<file path="src/rtl/alu_share_arbiter_pkg.sv">
// Shared encodings and default sizing for the ALU sharing arbiter and the
// round-robin arbiter it uses.
package alu_share_arbiter_pkg;

  localparam int DEFAULT_NREQ = 2;
  localparam int DEFAULT_ID_W = 2;

  typedef enum logic [1:0] {
    ALUOP_ADD = 2'b00,
    ALUOP_SUB = 2'b01,
    ALUOP_OPC = 2'b10,
    ALUOP_MOV = 2'b11
  } aluop_e;

  localparam logic [3:0] OPC_MOV  = 4'd1;
  localparam logic [3:0] OPC_ADDI = 4'd2;
  localparam logic [3:0] OPC_SUBI = 4'd3;
  localparam logic [3:0] OPC_ORI  = 4'd4;
  localparam logic [3:0] OPC_ANDI = 4'd5;
  localparam logic [3:0] OPC_XORI = 4'd6;
  localparam logic [3:0] OPC_SLTI = 4'd7;
  localparam logic [3:0] OPC_LI   = 4'd8;
  localparam logic [3:0] OPC_LWI  = 4'd9;
  localparam logic [3:0] OPC_SWI  = 4'd10;

  // Requester index reached 'off' steps after 'base', wrapping at n.
  function automatic int wrap_idx(input int base, input int off, input int n);
    return (base + off) % n;
  endfunction

endpackage

</file>
<file path="src/rtl/alu_share_arbiter_rr.sv">
// Combinational round-robin arbiter: the search starts one past ptr and
// wraps; returns a one-hot grant and its encoded index.
module rr_arbiter
  import alu_share_arbiter_pkg::*;
#(
  parameter int NREQ = DEFAULT_NREQ,
  parameter int ID_W = DEFAULT_ID_W
) (
  input  logic [NREQ-1:0] req,
  input  logic [ID_W-1:0] ptr,
  output logic [NREQ-1:0] grant,
  output logic [ID_W-1:0] idx
);

  logic found;

  // NOTE: every output of an always_comb gets a default before any branch,
  // otherwise a path that skips the assignment infers a latch.
  always_comb begin
    grant = '0;
    idx   = '0;
    found = 1'b0;
    for (int off = 1; off <= NREQ; off++) begin
      for (int i = 0; i < NREQ; i++) begin
        if (!found && req[i] && wrap_idx(int'(ptr), off, NREQ) == i) begin
          grant[i] = 1'b1;
          idx      = ID_W'(i);
          found    = 1'b1;
        end
      end
    end
  end

endmodule

</file>
<file path="src/rtl/alu_share_arbiter.sv">
// Shares one external combinational ALU among NREQ requesters with a
// two-cycle fixed-latency pipeline. Optional feature: ALU_SHARE_ARB_LOCK_EN.
module alu_share_arbiter
  import alu_share_arbiter_pkg::*;
#(
  parameter int WORD_SIZE = 32,
  parameter int NREQ      = DEFAULT_NREQ,
  parameter int ID_W      = DEFAULT_ID_W
) (
  input  logic                      clk,
  input  logic                      rst_n,
  input  logic [NREQ-1:0]           req_valid,
  output logic [NREQ-1:0]           req_ready,
  input  logic [2*NREQ-1:0]         req_aluop,
  input  logic [4*NREQ-1:0]         req_opcode,
  input  logic [WORD_SIZE*NREQ-1:0] req_a,
  input  logic [WORD_SIZE*NREQ-1:0] req_b,
`ifdef ALU_SHARE_ARB_LOCK_EN
  input  logic [NREQ-1:0]           req_lock,
`endif
  output logic [1:0]                alu_aluop,
  output logic [3:0]                alu_opcode,
  output logic [WORD_SIZE-1:0]      alu_a,
  output logic [WORD_SIZE-1:0]      alu_b,
  input  logic [WORD_SIZE-1:0]      alu_result,
  input  logic                      alu_zero,
  output logic                      rsp_valid,
  output logic [ID_W-1:0]           rsp_id,
  output logic [WORD_SIZE-1:0]      rsp_result,
  output logic                      rsp_zero
);

  logic [ID_W-1:0]      rr_ptr;
  logic [NREQ-1:0]      rr_grant;
  logic [ID_W-1:0]      rr_idx;
  logic [NREQ-1:0]      grant;
  logic [ID_W-1:0]      win_idx;
  logic                 lock_hit;
  logic                 accept;

  logic [1:0]           sel_aluop;
  logic [3:0]           sel_opcode;
  logic [WORD_SIZE-1:0] sel_a;
  logic [WORD_SIZE-1:0] sel_b;

  logic                 iss_valid;
  logic [ID_W-1:0]      iss_id;
  logic [1:0]           iss_aluop;
  logic [3:0]           iss_opcode;
  logic [WORD_SIZE-1:0] iss_a;
  logic [WORD_SIZE-1:0] iss_b;

  rr_arbiter #(
    .NREQ (NREQ),
    .ID_W (ID_W)
  ) u_rr (
    .req   (req_valid),
    .ptr   (rr_ptr),
    .grant (rr_grant),
    .idx   (rr_idx)
  );

`ifdef ALU_SHARE_ARB_LOCK_EN
  logic [NREQ-1:0] lock_oh;
  logic [ID_W-1:0] lock_id;

  // A lock is recorded only when the accepted requester also asserts req_lock.
  always_ff @(posedge clk or negedge rst_n) begin
    if (!rst_n) begin
      lock_oh <= '0;
      lock_id <= '0;
    end else begin
      lock_oh <= accept ? (grant & req_lock) : '0;
      if (accept) lock_id <= win_idx;
    end
  end
`endif

  always_comb begin
    grant    = rr_grant;
    win_idx  = rr_idx;
    lock_hit = 1'b0;
`ifdef ALU_SHARE_ARB_LOCK_EN
    if (|(lock_oh & req_valid & req_lock)) begin
      grant    = lock_oh;
      win_idx  = lock_id;
      lock_hit = 1'b1;
    end
`endif
    // Grant is combinational, so it is masked to keep req_ready low in reset.
    if (!rst_n) grant = '0;
  end

  assign req_ready = grant;
  assign accept    = |grant;

  always_comb begin
    sel_aluop  = '0;
    sel_opcode = '0;
    sel_a      = '0;
    sel_b      = '0;
    for (int i = 0; i < NREQ; i++) begin
      if (grant[i]) begin
        sel_aluop  = req_aluop[2*i +: 2];
        sel_opcode = req_opcode[4*i +: 4];
        sel_a      = req_a[WORD_SIZE*i +: WORD_SIZE];
        sel_b      = req_b[WORD_SIZE*i +: WORD_SIZE];
      end
    end
  end

  // NOTE: state registers use non-blocking assignments so every flop samples
  // pre-edge values regardless of statement order.
  always_ff @(posedge clk or negedge rst_n) begin
    if (!rst_n) begin
      rr_ptr     <= ID_W'(NREQ - 1);
      iss_valid  <= 1'b0;
      iss_id     <= '0;
      iss_aluop  <= '0;
      iss_opcode <= '0;
      iss_a      <= '0;
      iss_b      <= '0;
    end else begin
      iss_valid <= accept;
      if (accept) begin
        iss_id     <= win_idx;
        iss_aluop  <= sel_aluop;
        iss_opcode <= sel_opcode;
        iss_a      <= sel_a;
        iss_b      <= sel_b;
        if (!lock_hit) rr_ptr <= win_idx;
      end
    end
  end

  assign alu_aluop  = iss_aluop;
  assign alu_opcode = iss_opcode;
  assign alu_a      = iss_a;
  assign alu_b      = iss_b;

  // Result and flag track the ALU every cycle; rsp_valid marks real operations.
  always_ff @(posedge clk or negedge rst_n) begin
    if (!rst_n) begin
      rsp_valid  <= 1'b0;
      rsp_id     <= '0;
      rsp_result <= '0;
      rsp_zero   <= 1'b0;
    end else begin
      rsp_valid  <= iss_valid;
      rsp_id     <= iss_id;
      rsp_result <= alu_result;
      rsp_zero   <= alu_zero;
    end
  end

endmodule

</file>
<file path="config.mk">
export PLATFORM = asap7
export DESIGN_NAME = alu_share_arbiter
export DESIGN_NICKNAME = d
export VERILOG_FILES = /design/src/rtl/alu_share_arbiter_pkg.sv /design/src/rtl/alu_share_arbiter_rr.sv /design/src/rtl/alu_share_arbiter.sv
export SDC_FILE = /design/constraint.sdc
export NUM_CORES = 1
export LEC_CHECK = 0
export BUFFER_PORTS_ARGS = -buffer_cell BUFx4_ASAP7_75t_R
export CORE_UTILIZATION = 29
export CORNER = TC
export DETAILED_ROUTE_END_ITERATION = 10
export SLEW_MARGIN = 20
export SYNTH_ARGS = -nofsm -noshare
export SYNTH_HDL_FRONTEND = slang
export SYNTH_SLANG_ARGS = --single-unit
export TNS_END_PERCENT = 5
</file>
<file path="constraint.sdc">
# times in ps, capacitances in fF
create_clock -name clk -period 260 [get_ports clk]
set_clock_uncertainty 5 [all_clocks]
set_input_delay 39 -clock clk [delete_from_list [all_inputs] [get_ports clk]]
set_output_delay 39 -clock clk [all_outputs]
set_load 1 [all_outputs]
</file>
### After elaboration in Yosys (flattened, before gate mapping)

Index checks and enable logic that the tools add are counted.

* eq/ne operators: 2
* $add $sub $neg: 2
* mux-type cells: 18
* bitwise logic cells: 2
* reductions and logical operators: 13

Operator list (count)
* 32-bit two-way mux: 4
* 32-bit logical NOT: 2
* 1-bit two-way mux: 9
* 4-bit two-way mux: 2
* 1-bit logical AND: 7
* 2-bit two-way mux: 3
* 2-bit equality test (second input constant): 2
* 1-bit logical NOT: 3
* 1-bit adder (second input constant): 2
* 1-bit AND (first input constant): 2
* 2-bit OR reduction: 1

* input bits: 177
* register bits: 108

### Longest topological paths before layout

Gate-level depths: netlist of run 1.

* depth after elaboration: 20
* gate-level depth with buffers: 5

### Modules after synthesis

A second synthesis of run 1 with hierarchy kept.

* cells, all modules: 486
* area, all modules: 72.798 sq um

Modules (own cells, without submodules)
* alu_share_arbiter: times used 1, cells each 480, area each 72.331 sq um
* rr_arbiter: times used 1, cells each 6, area each 0.467 sq um

### Worst setup path before layout of run 1

No wires, ideal clock.

* kind: register to register
* from: reg rr_ptr[0]
* to: reg iss_b[10], in the netlist alu_b[10]
* arrival: 180.6 ps
* path slack: 55.2 ps
* buffers on the path: 1
* cell stages (with the launch flop): 5
* required time: 235.8 ps
* setup time: 19.2 ps
* path through: DFFASRHQNx1 -> NAND2x2 -> BUFx2 -> AND3x1 -> OA31x2

* longest elaborated chain between the ends: 19
* elaborated cells between the ends (all ways): 28
* classes of those cells: add/sub (2); eq/ne (2); mux (9); bitwise (2); reduce/logical (13)

RTL lines
* from (decl): line alu_share_arbiter.sv:33 `logic [ID_W-1:0] rr_ptr;`
* from (signal assigned): line alu_share_arbiter.sv:116 `rr_ptr <= ID_W'(NREQ - 1);`
* from (signal assigned): line alu_share_arbiter.sv:131 `if (!lock_hit) rr_ptr <= win_idx;`
* 1-bit adder: line alu_share_arbiter_pkg.sv:28 `return (base + off) % n;`
* 1-bit AND (no source line)
* 32-bit logical NOT: line alu_share_arbiter_rr.sv:25 `if (!found && req[i] && wrap_idx(int'(ptr), off, NREQ) == i) begin`
* 1-bit logical AND: line alu_share_arbiter_rr.sv:25
* 1-bit two-way mux: line alu_share_arbiter_rr.sv:25
* 1-bit logical NOT: line alu_share_arbiter_rr.sv:25
* 1-bit logical AND (2 in series): line alu_share_arbiter_rr.sv:25
* 1-bit two-way mux: line alu_share_arbiter_rr.sv:25
* 1-bit logical NOT: line alu_share_arbiter_rr.sv:25
* 1-bit logical AND (2 in series): line alu_share_arbiter_rr.sv:25
* 1-bit two-way mux: line alu_share_arbiter_rr.sv:25
* 1-bit logical NOT: line alu_share_arbiter_rr.sv:25
* 1-bit logical AND (2 in series): line alu_share_arbiter_rr.sv:25
* 1-bit two-way mux: line alu_share_arbiter_rr.sv:25
* 2-bit two-way mux (*): line alu_share_arbiter.sv:91 `if (!rst_n) grant = '0;`
* 32-bit two-way mux / 2-bit OR reduction (equally long branches): line alu_share_arbiter.sv:103, alu_share_arbiter.sv:95
* to (signal assigned): line alu_share_arbiter.sv:130 `iss_b <= sel_b;`
* to (decl): line alu_share_arbiter.sv:51 `logic [WORD_SIZE-1:0] iss_b;`

Mark *: on every way between the ends. The rest lies on a longest branch, timed or not.
A chain may end at the register's enable or synchronous reset.

### Worst setup path after layout of run 1

* from: reg rr_ptr[0]
* to: out req_ready[0]

* longest elaborated chain between the ends: 14
* elaborated cells between the ends (all ways): 18
* classes of those cells: add/sub (2); eq/ne (1); mux (4); bitwise (2); reduce/logical (9)

RTL lines
* 1-bit adder: line alu_share_arbiter_pkg.sv:28
* 1-bit AND (no source line)
* 32-bit logical NOT: line alu_share_arbiter_rr.sv:25
* 1-bit logical AND: line alu_share_arbiter_rr.sv:25
* 1-bit two-way mux: line alu_share_arbiter_rr.sv:25
* 1-bit logical NOT: line alu_share_arbiter_rr.sv:25
* 1-bit logical AND (2 in series): line alu_share_arbiter_rr.sv:25
* 1-bit two-way mux: line alu_share_arbiter_rr.sv:25
* 1-bit logical NOT: line alu_share_arbiter_rr.sv:25
* 1-bit logical AND (2 in series): line alu_share_arbiter_rr.sv:25
* 1-bit two-way mux (*): line alu_share_arbiter_rr.sv:25
* 2-bit two-way mux (*): line alu_share_arbiter.sv:91
* to (decl): line alu_share_arbiter.sv:13 `output logic [NREQ-1:0] req_ready,`

Marks and branches as above.

==> results of run 1 <==
## kinds of logic (layout without fill, tap and decap cells)
family | Yosys count | after routing | share of synthesized area (%)
AOI/OAI and AO/OA | 136 | 136 | 26.7
buffers and inverters | 158 | 592 | 11.4
DFF | 108 | 108 | 48.4
other | 2 | 109 | 0.103
and+or+nand+nor | 128 | 128 | 13.4
## state kept, by name, indices dropped and copies added, names as in the netlist
signal      flops
rsp_id          1
alu_a          32
rsp_zero        1
alu_opcode      4
rsp_valid       1
iss_valid       1
rr_ptr          1
alu_aluop       2
alu_b          32
iss_id          1
rsp_result     32
## power by group
part / leakage [nW] / internal (mW) / switching (mW)
logic: 75.6 / 0.273 / 0.176
clock network: 2.44 / 0.0987 / 0.195
registers: 19.2 / 0.459 / 0.0343
total: 97.2 / 0.831 / 0.405
## critical path: cells and delay by family, from the launching register on
family,cells,cell delay (ps)
AND/OR/NAND/NOR,2,44
buffers and inverters,1,16
flip-flops,1,82
## worst min-delay path by stage
stage / from / endpoint / slack [ps]
finish: req_b[0] / alu_b[0] / 4
global route: req_a[26] / alu_a[26] / 0.3
CTS: req_b[8] / alu_b[8] / 0.005
detailed placement: rst_n / rr_ptr[0] / 38
global placement: rst_n / rr_ptr[0] / 38
floorplan: rst_n / rr_ptr[0] / 7
## per-stage QoR
stage	utilization, %	hold WS, ps
floorplan	-	7.33
global placement	41.7	37.7
detailed placement	41.7	38.3
CTS	46.0	0.00541
global route	46.8	0.321
finish	46.8	3.69
## cells in the final DEF, fill, tap and decap left out
master	instances
OA31x2	62
AND2x4	3
BUFx2	164
AO21x1	2
BUFx4	290
INVx1	109
OAI21x1	1
INVx2	1
TIELOx1	1
BUFx6f	6
NAND2x1	62
INVx5	1
INVx6	3
BUFx10	3
INVx8	1
NAND2x2	1
TIEHIx1	108
OA211x2	62
CKINVDCx10	1
DFFASRHQNx1	108
AND3x1	62
OA21x2	1
AO222x2	8
BUFx3	13
## timing repair
action                     in CTS  in global routing
setup buffers                   3                  0
cloned                          0                  0
hold buffers                  133                 31
resized for setup               3                  2
pin swaps                       2                  1
hold endpoints to repair       79                 31
setup endpoints to repair       2                  2
## per-layer routing
layer	track usage, %	vias to the layer above	share of wire, %
M7	0	-	0
M6	0	4	0
M5	2.70	2	4.9
M4	4.93	122	15
M3	14.9	572	44
M2	18.3	3903	36
M1	-	2748	-
## cell type report
cell class	instances	area, sq um
multi-input cells	264	34.0
clock inverters	6	0.948
well taps	124	3.62
flip-flops and latches	108	40.9
repair buffers	466	43.1
tie cells	109	4.77
clock buffers	10	1.12
fillers	1361	151
inverters	110	4.83
==> reports/summary.txt, run 1 <==
CTS Buffer Depth: 2
IO Pins: 285
vias in the first global route: 6,843
Synth top cells by count: INVx1, DFFASRHQNx1
final hold vios: 0
First-pass DRT Iterations: 5
placed insts: 1,014
CP required: 216 ps
register clock-pin slew on the reported worst setup and hold paths: 33 ps
startpoint types: flop
M3 Wirelength: 1110 um
Worst Setup Slack, final: 4.79 ps
Setup crit start: rr_ptr[0]
row count: 62
Slew headroom: 33.3%
Initial Util: 29.7%
synthesized area: 84.7 sq um
FF-to-FF setup slack: 11 ps
predominant post-synthesis flop cell: DFFASRHQNx1
first-pass GRT wire length: 3750 um
Leak: 97.2 nW
remaining antenna violation count: 0
Syn Inst Count: 532
RSZ-0062 raised after global routing: true
core area: 285 sq um
die width: 19.1 um
HP Class: in2reg
outcome: finished clean
Area growth syn-to-layout: 57.4%
RR Endpoint: alu_a[17]
Synth Warn #: 1
Cell variety after synth: 20
pin count of the biggest net entering global routing: 86
VDD IR max: 2.30 mV
max-cap viol count: 0
Slowest-stage cell, CP: DFFASRHQNx1
Crit Path Class: reg2out
detailed placer's ending HPWL: 1740 um
Remaining Overflow, GRT: 0
die height: 19.1 um
TritonCTS clock tree: built
H-tree depth: 3
most common cell in the netlist: INVx1
IO Port Bufs: 283
wire length on M4: 387 um
GRT Overall Usage: 8.24%
worst-skew pair later-pin latency: 71 ps
pwr dens: 9280 nW/um^2
drt drc: 0
# clock sinks: 108
FF-to-FF path depth: 5
sequential share of the synthesized area: 48.4%
Avg Cell Area, Syn: 0.159 sq um
drt initial violations: 159
DR WL/cell: 2.13 um
CP max stage delay: 82 ps
share of cells above drive strength 1: 57.8%
ranking of synthesized cells by area: DFFASRHQNx1, OA31x2, OA211x2
nets: 1,245
CP arrival: 211 ps
area leader, netlist: DFFASRHQNx1
top cell type's share of synthesized area: 48.4%
Area after DPL: 119 sq um
CP Cell Sequence: NAND2x2 > AND2x4 > BUFx6f
fin area: 133 sq um
WL M2: 923 um
Crit. End Element: output port
via/cell ratio: 6.14
post-route setup TNS: 0 ps
endpoints failing setup: 0
fmax: 3.92 GHz
hold path cells: 3
Root Buffer: BUFx4
vias: 7,351
die area: 364 sq um
critical path peak fanout: 4
post-route insts no fill: 1,197
worst slew pin tran: 213 ps
CTS Buf Count: 9
setup slack at placement: 27.5 ps
Tot Pwr: 1.24 mW
GPL Wtd Cong: 0.546
synthesized flop and latch total: 108
Worst R2R Start: rr_ptr[0]
Period Utilization, post-route: 98.2%
fin crit period: 255 ps
Max Transition Viols Final: 0
asr flop ratio synth: 100%
Critical Path Sink: req_ready[0]
antenna cells: 0
Post-Route WL: 2550 um
(Power assumes the default switching activity.)
==> inputs of run 2 (changes only) <==
Settings changed: CORE_UTILIZATION 29 to 45, PLACE_DENSITY set to 0.76.
==> run 2 against run 1 <==
Effect of this change:
- worst setup slack lost 1.3 ps
- core utilization grew 24 points
- worst hold slack lost 3.2 ps
==> reports/summary.txt, run 2 (synthesized netlist as in run 1, its figures left out) <==
Period Utilization, post-route: 98.6%
critical path peak fanout: 4
die height: 15.7 um
nets: 1,215
detailed placer's ending HPWL: 1620 um
register clock-pin slew on the reported worst setup and hold paths: 33 ps
Crit Path Class: reg2out
CP required: 216 ps
VDD IR max: 3.17 mV
FF-to-FF setup slack: 9 ps
fin crit period: 256 ps
H-tree depth: 3
Post-Route WL: 2450 um
worst-skew pair later-pin latency: 68 ps
post-route insts no fill: 1,143
leading cell types in the layout, fill and taps excluded: BUFx4, BUFx2, INVx1
CP arrival: 212 ps
setup slack at placement: 31.6 ps
placed insts: 995
first-pass GRT wire length: 3550 um
RR Endpoint: alu_b[24]
vias: 7,320
row count: 50
Area after DPL: 119 sq um
via/cell ratio: 6.40
core area: 184 sq um
Worst R2R Start: rr_ptr[0]
vias in the first global route: 6,825
CTS Buffer Depth: 2
Area growth syn-to-layout: 54.8%
DR WL/cell: 2.14 um
Util after Layout: 71.1%
Remaining Overflow, GRT: 0
most common cell after layout, fill and taps aside: BUFx4
GPL Wtd Cong: 0.571
fmax: 3.90 GHz
remaining antenna violation count: 0
Crit. End Element: output port
Root Buffer: BUFx4
RSZ-0062 raised after global routing: true
pin count of the biggest net entering global routing: 81
Initial Util: 45.9%
IO Pins: 285
Leak: 96.1 nW
GRT Overall Usage: 11.3%
max-cap viol count: 0
First-pass DRT Iterations: 4
Max Transition Viols Final: 0
# clock sinks: 108
fin area: 131 sq um
pwr dens: 9290 nW/um^2
drt initial violations: 159
drt drc: 0
die area: 247 sq um
worst slew pin tran: 244 ps
hold_ws: 0.443 ps
IO Port Bufs: 283
Slew headroom: 23.7%
outcome: finished clean
antenna cells: 0
TritonCTS clock tree: built
CTS Buf Count: 9
die width: 15.7 um
Worst Setup Slack, final: 3.53 ps
startpoint types: flop
final hold vios: 0
share of cells above drive strength 1: 56.6%
HP Class: in2async
endpoints failing setup: 0
FF-to-FF path depth: 4
==> run 2: cell types whose count changed in the layout (fill, tap and decap cells not counted), moves of 2 or more <==
cell,previous run,this run
BUFx2,164,128
BUFx10,3,1
INVx5,1,4
BUFx6f,6,12
INVx6,3,0
==> run 2: how the worst max path moves through the flow <==
stage | start | endpoint | slack, ps
4_1_cts | rr_ptr[0] | req_ready[0] | -0.01
3_3_place_gp | rst_n | req_ready[0] | 34
5_1_grt | rr_ptr[0] | req_ready[0] | -5
3_5_place_dp | rst_n | req_ready[0] | 32
2_1_floorplan | rr_ptr[0] | alu_b[10] | 55
6_report | rr_ptr[0] | req_ready[0] | 4
==> run 2: worst max-delay path, cell delays in order, from the launching register on <==
cell,delay [ps]
DFFASRHQNx1,79
NAND2x2,23
AND2x4,25
BUFx6f,17
==> run 2: layout make-up <==
cell class,instances,area (sq um)
fill,888,53.3
timing repair buffer,436,41.4
sequential,108,40.9
multi-input combinational,264,34.0
inverter,110,4.83
tie,109,4.77
tap,100,2.92
clock buffer,10,1.12
clock inverter,6,1.08
==> run 2: where the power goes <==
| part | total [mW] | internal, mW | switching [mW] |
|---|---|---|---|
| logic | 0.445 | 0.271 | 0.174 |
| registers | 0.495 | 0.460 | 0.0355 |
| clock network | 0.278 | 0.0957 | 0.182 |
| total | 1.22 | 0.827 | 0.391 |
==> run 2: stage by stage <==
stage / TNS (ps) / power, mW
global route: -4.70 / 1.26
CTS: -0.0106 / 1.21
floorplan: 0 / 0.718
detailed placement: 0 / 0.910
global placement: 0 / 0.907
finish: 0 / 1.22
==> run 2: routing by layer <==
layer  vias to the layer above  part of all wire (%)  GRT usage [%]  wire length [um]
M1                        2688                     -              -                 -
M2                        3840                    31           24.4               762
M3                         645                    46           20.9              1130
M4                         147                    16           5.76               397
M5                           0                   6.4           4.97               156
M6                           0                     0              0                 0
M7                           -                     0              0                 0
==> run 2: repair_timing <==
| item | CTS | global route |
|---|---|---|
| pin swaps | 1 | 1 |
| hold buffers | 89 | 39 |
| endpoints found under the setup margin | 2 | 1 |
| endpoints found under the hold margin | 56 | 39 |
| gates resized for setup | 3 | 0 |
| setup buffers | 3 | 1 |
==> inputs of run 3 (changes only) <==
Settings changed: CORE_UTILIZATION 45 to 27, PLACE_DENSITY 0.76 to unset.
==> run 3 against run 2 <==
Effect of this change:
- the run now ends with setup timing unresolved
- critical path type unchanged
- worst hold slack gained 5.2 ps
- final cell count grew 6.1%
- design area grew 2.5%
- core utilization shrank 28 points
- combinational power grew 2%
- clock power shrank 8.6%
- flip-flop and latch count is the same
- largest cell class unchanged
- first-iteration DRC count shrank 31%
==> reports/summary.txt, run 3 (synthesized netlist as in run 1, its figures left out) <==
outcome: finished with violations
violated checks: setup timing
switching pwr: 387 uW
post-route setup TNS: -6.35 ps
Area after DPL: 120 sq um
CTS Buffer Depth: 2
DR WL/cell: 2.08 um
register clock-pin slew on the reported worst setup and hold paths: 33 ps
Worst Setup Slack, final: -6.35 ps
Area growth syn-to-layout: 58.7%
Util after Layout: 43.4%
Period Utilization, post-route: 102%
fin area: 134 sq um
share of cells above drive strength 1: 58.2%
max-cap viol count: 0
Root Buffer: BUFx4
IO Pins: 285
Clock Power Share: 21.1%
via/cell ratio: 6.05
H-tree depth: 3
Comb power frac: 37.9%
CTS Buf Count: 9
TritonCTS clock tree: built
VDD IR max: 2.74 mV
most used cell, CP: BUFx6f
Crit. End Element: output port
remaining antenna violation count: 0
die height: 19.7 um
critical path peak fanout: 2
# clock sinks: 108
leading cell types in the layout, fill and taps excluded: BUFx4, BUFx2, INVx1
pwr dens: 8960 nW/um^2
First-pass DRT Iterations: 3
CP max stage delay: 78 ps
setup slack at placement: 26.0 ps
hold_ws: 5.68 ps
CP required: 216 ps
FF-to-FF path depth: 5
Worst R2R Start: rr_ptr[0]
worst slew pin tran: 151 ps
Max Transition Viols Final: 0
Flop pwr share: 41.1%
RSZ-0062 raised after global routing: true
fillers: 1,493
pin count of the biggest net entering global routing: 67
post-route insts no fill: 1,213
startpoint types: flop
placed insts: 1,027
nets: 1,255
CP arrival: 222 ps
Tot Pwr: 1.20 mW
RR Endpoint: alu_a[19]
fmax: 3.75 GHz
row count: 65
hold path cells: 3
endpoints failing setup: 1
GPL Wtd Cong: 0.550
Remaining Overflow, GRT: 0
core area: 310 sq um
Leak: 98.3 nW
Critical Path Sink: req_ready[1]
fin crit period: 266 ps
vias in the first global route: 6,959
first-pass GRT wire length: 3740 um
Post-Route WL: 2520 um
drt initial violations: 109
HP Class: in2reg
vias: 7,342
CP Cell Sequence: BUFx6f > OA21x2 > BUFx6f
sw frac: 32.1%
die area: 388 sq um
final hold vios: 0
Slew headroom: 52.9%
worst-skew pair later-pin latency: 68 ps
most common cell after layout, fill and taps aside: BUFx4
GRT Overall Usage: 7.74%
detailed placer's ending HPWL: 1790 um
Setup crit start: rr_ptr[0]
antenna cells: 0
IO Port Bufs: 283
drt drc: 0
Power Internal: 818 uW
FF-to-FF setup slack: 4 ps
Crit Path Class: reg2out
Slowest-stage cell, CP: DFFASRHQNx1
Initial Util: 27.3%
die width: 19.7 um
[run 3: final cells by class]
type	instances	area (sq um)	area share (%)
Timing Repair Buffer	476	44.3	33.0
Sequential cell	108	40.9	30.5
Multi-Input combinational cell	264	34.0	25.3
Inverter	110	4.83	3.59
Tie cell	109	4.77	3.55
Tap cell	130	3.79	2.82
Clock buffer	9	0.919	0.684
Clock inverter	7	0.831	0.618
[run 3: worst min path at each step]
stage	from	to	slack, ps
detailed placement	rst_n	alu_a[21]	37
finish	req_b[3]	alu_b[3]	6
global route	req_b[15]	alu_b[15]	0.03
floorplan	rst_n	rr_ptr[0]	7
global placement	rst_n	alu_a[21]	37
CTS	req_a[22]	alu_a[22]	0.02
[run 3: critical path, delay by kind of cell (launching register included)]
family / cells / cell delay, ps
flops: 1 / 78
compound gates: 1 / 29
buf+inv: 2 / 46
[run 3: what timing repair did]
action                                 CTS  global route
gates cloned                             0             0
hold buffers                           126            41
endpoints found under the hold margin   51            41
setup buffers                            3             0
gates resized for setup                  5             0
pin swaps                                3             0
setup endpoints to repair                2             2
[run 3: per-layer routing]
metal	wire length [um]	GRT usage, %	share of wire, %	vias up
M5	174	3.25	6.9	2
M3	1090	13.9	43	493
M2	944	17.1	37	3912
M7	0	0	0	-
M6	0	0	0	2
M4	318	4.05	13	165
M1	-	-	-	2768
[run 3: power groups by stage]
| stage | registers, mW | logic (mW) | clock network [mW] |
|---|---|---|---|
| global route | 0.498 | 0.479 | 0.276 |
| global placement | 0.507 | 0.408 | 0 |
| floorplan | 0.502 | 0.216 | 0 |
| CTS | 0.495 | 0.449 | 0.265 |
| finish | 0.495 | 0.456 | 0.254 |
| detailed placement | 0.507 | 0.410 | 0 |
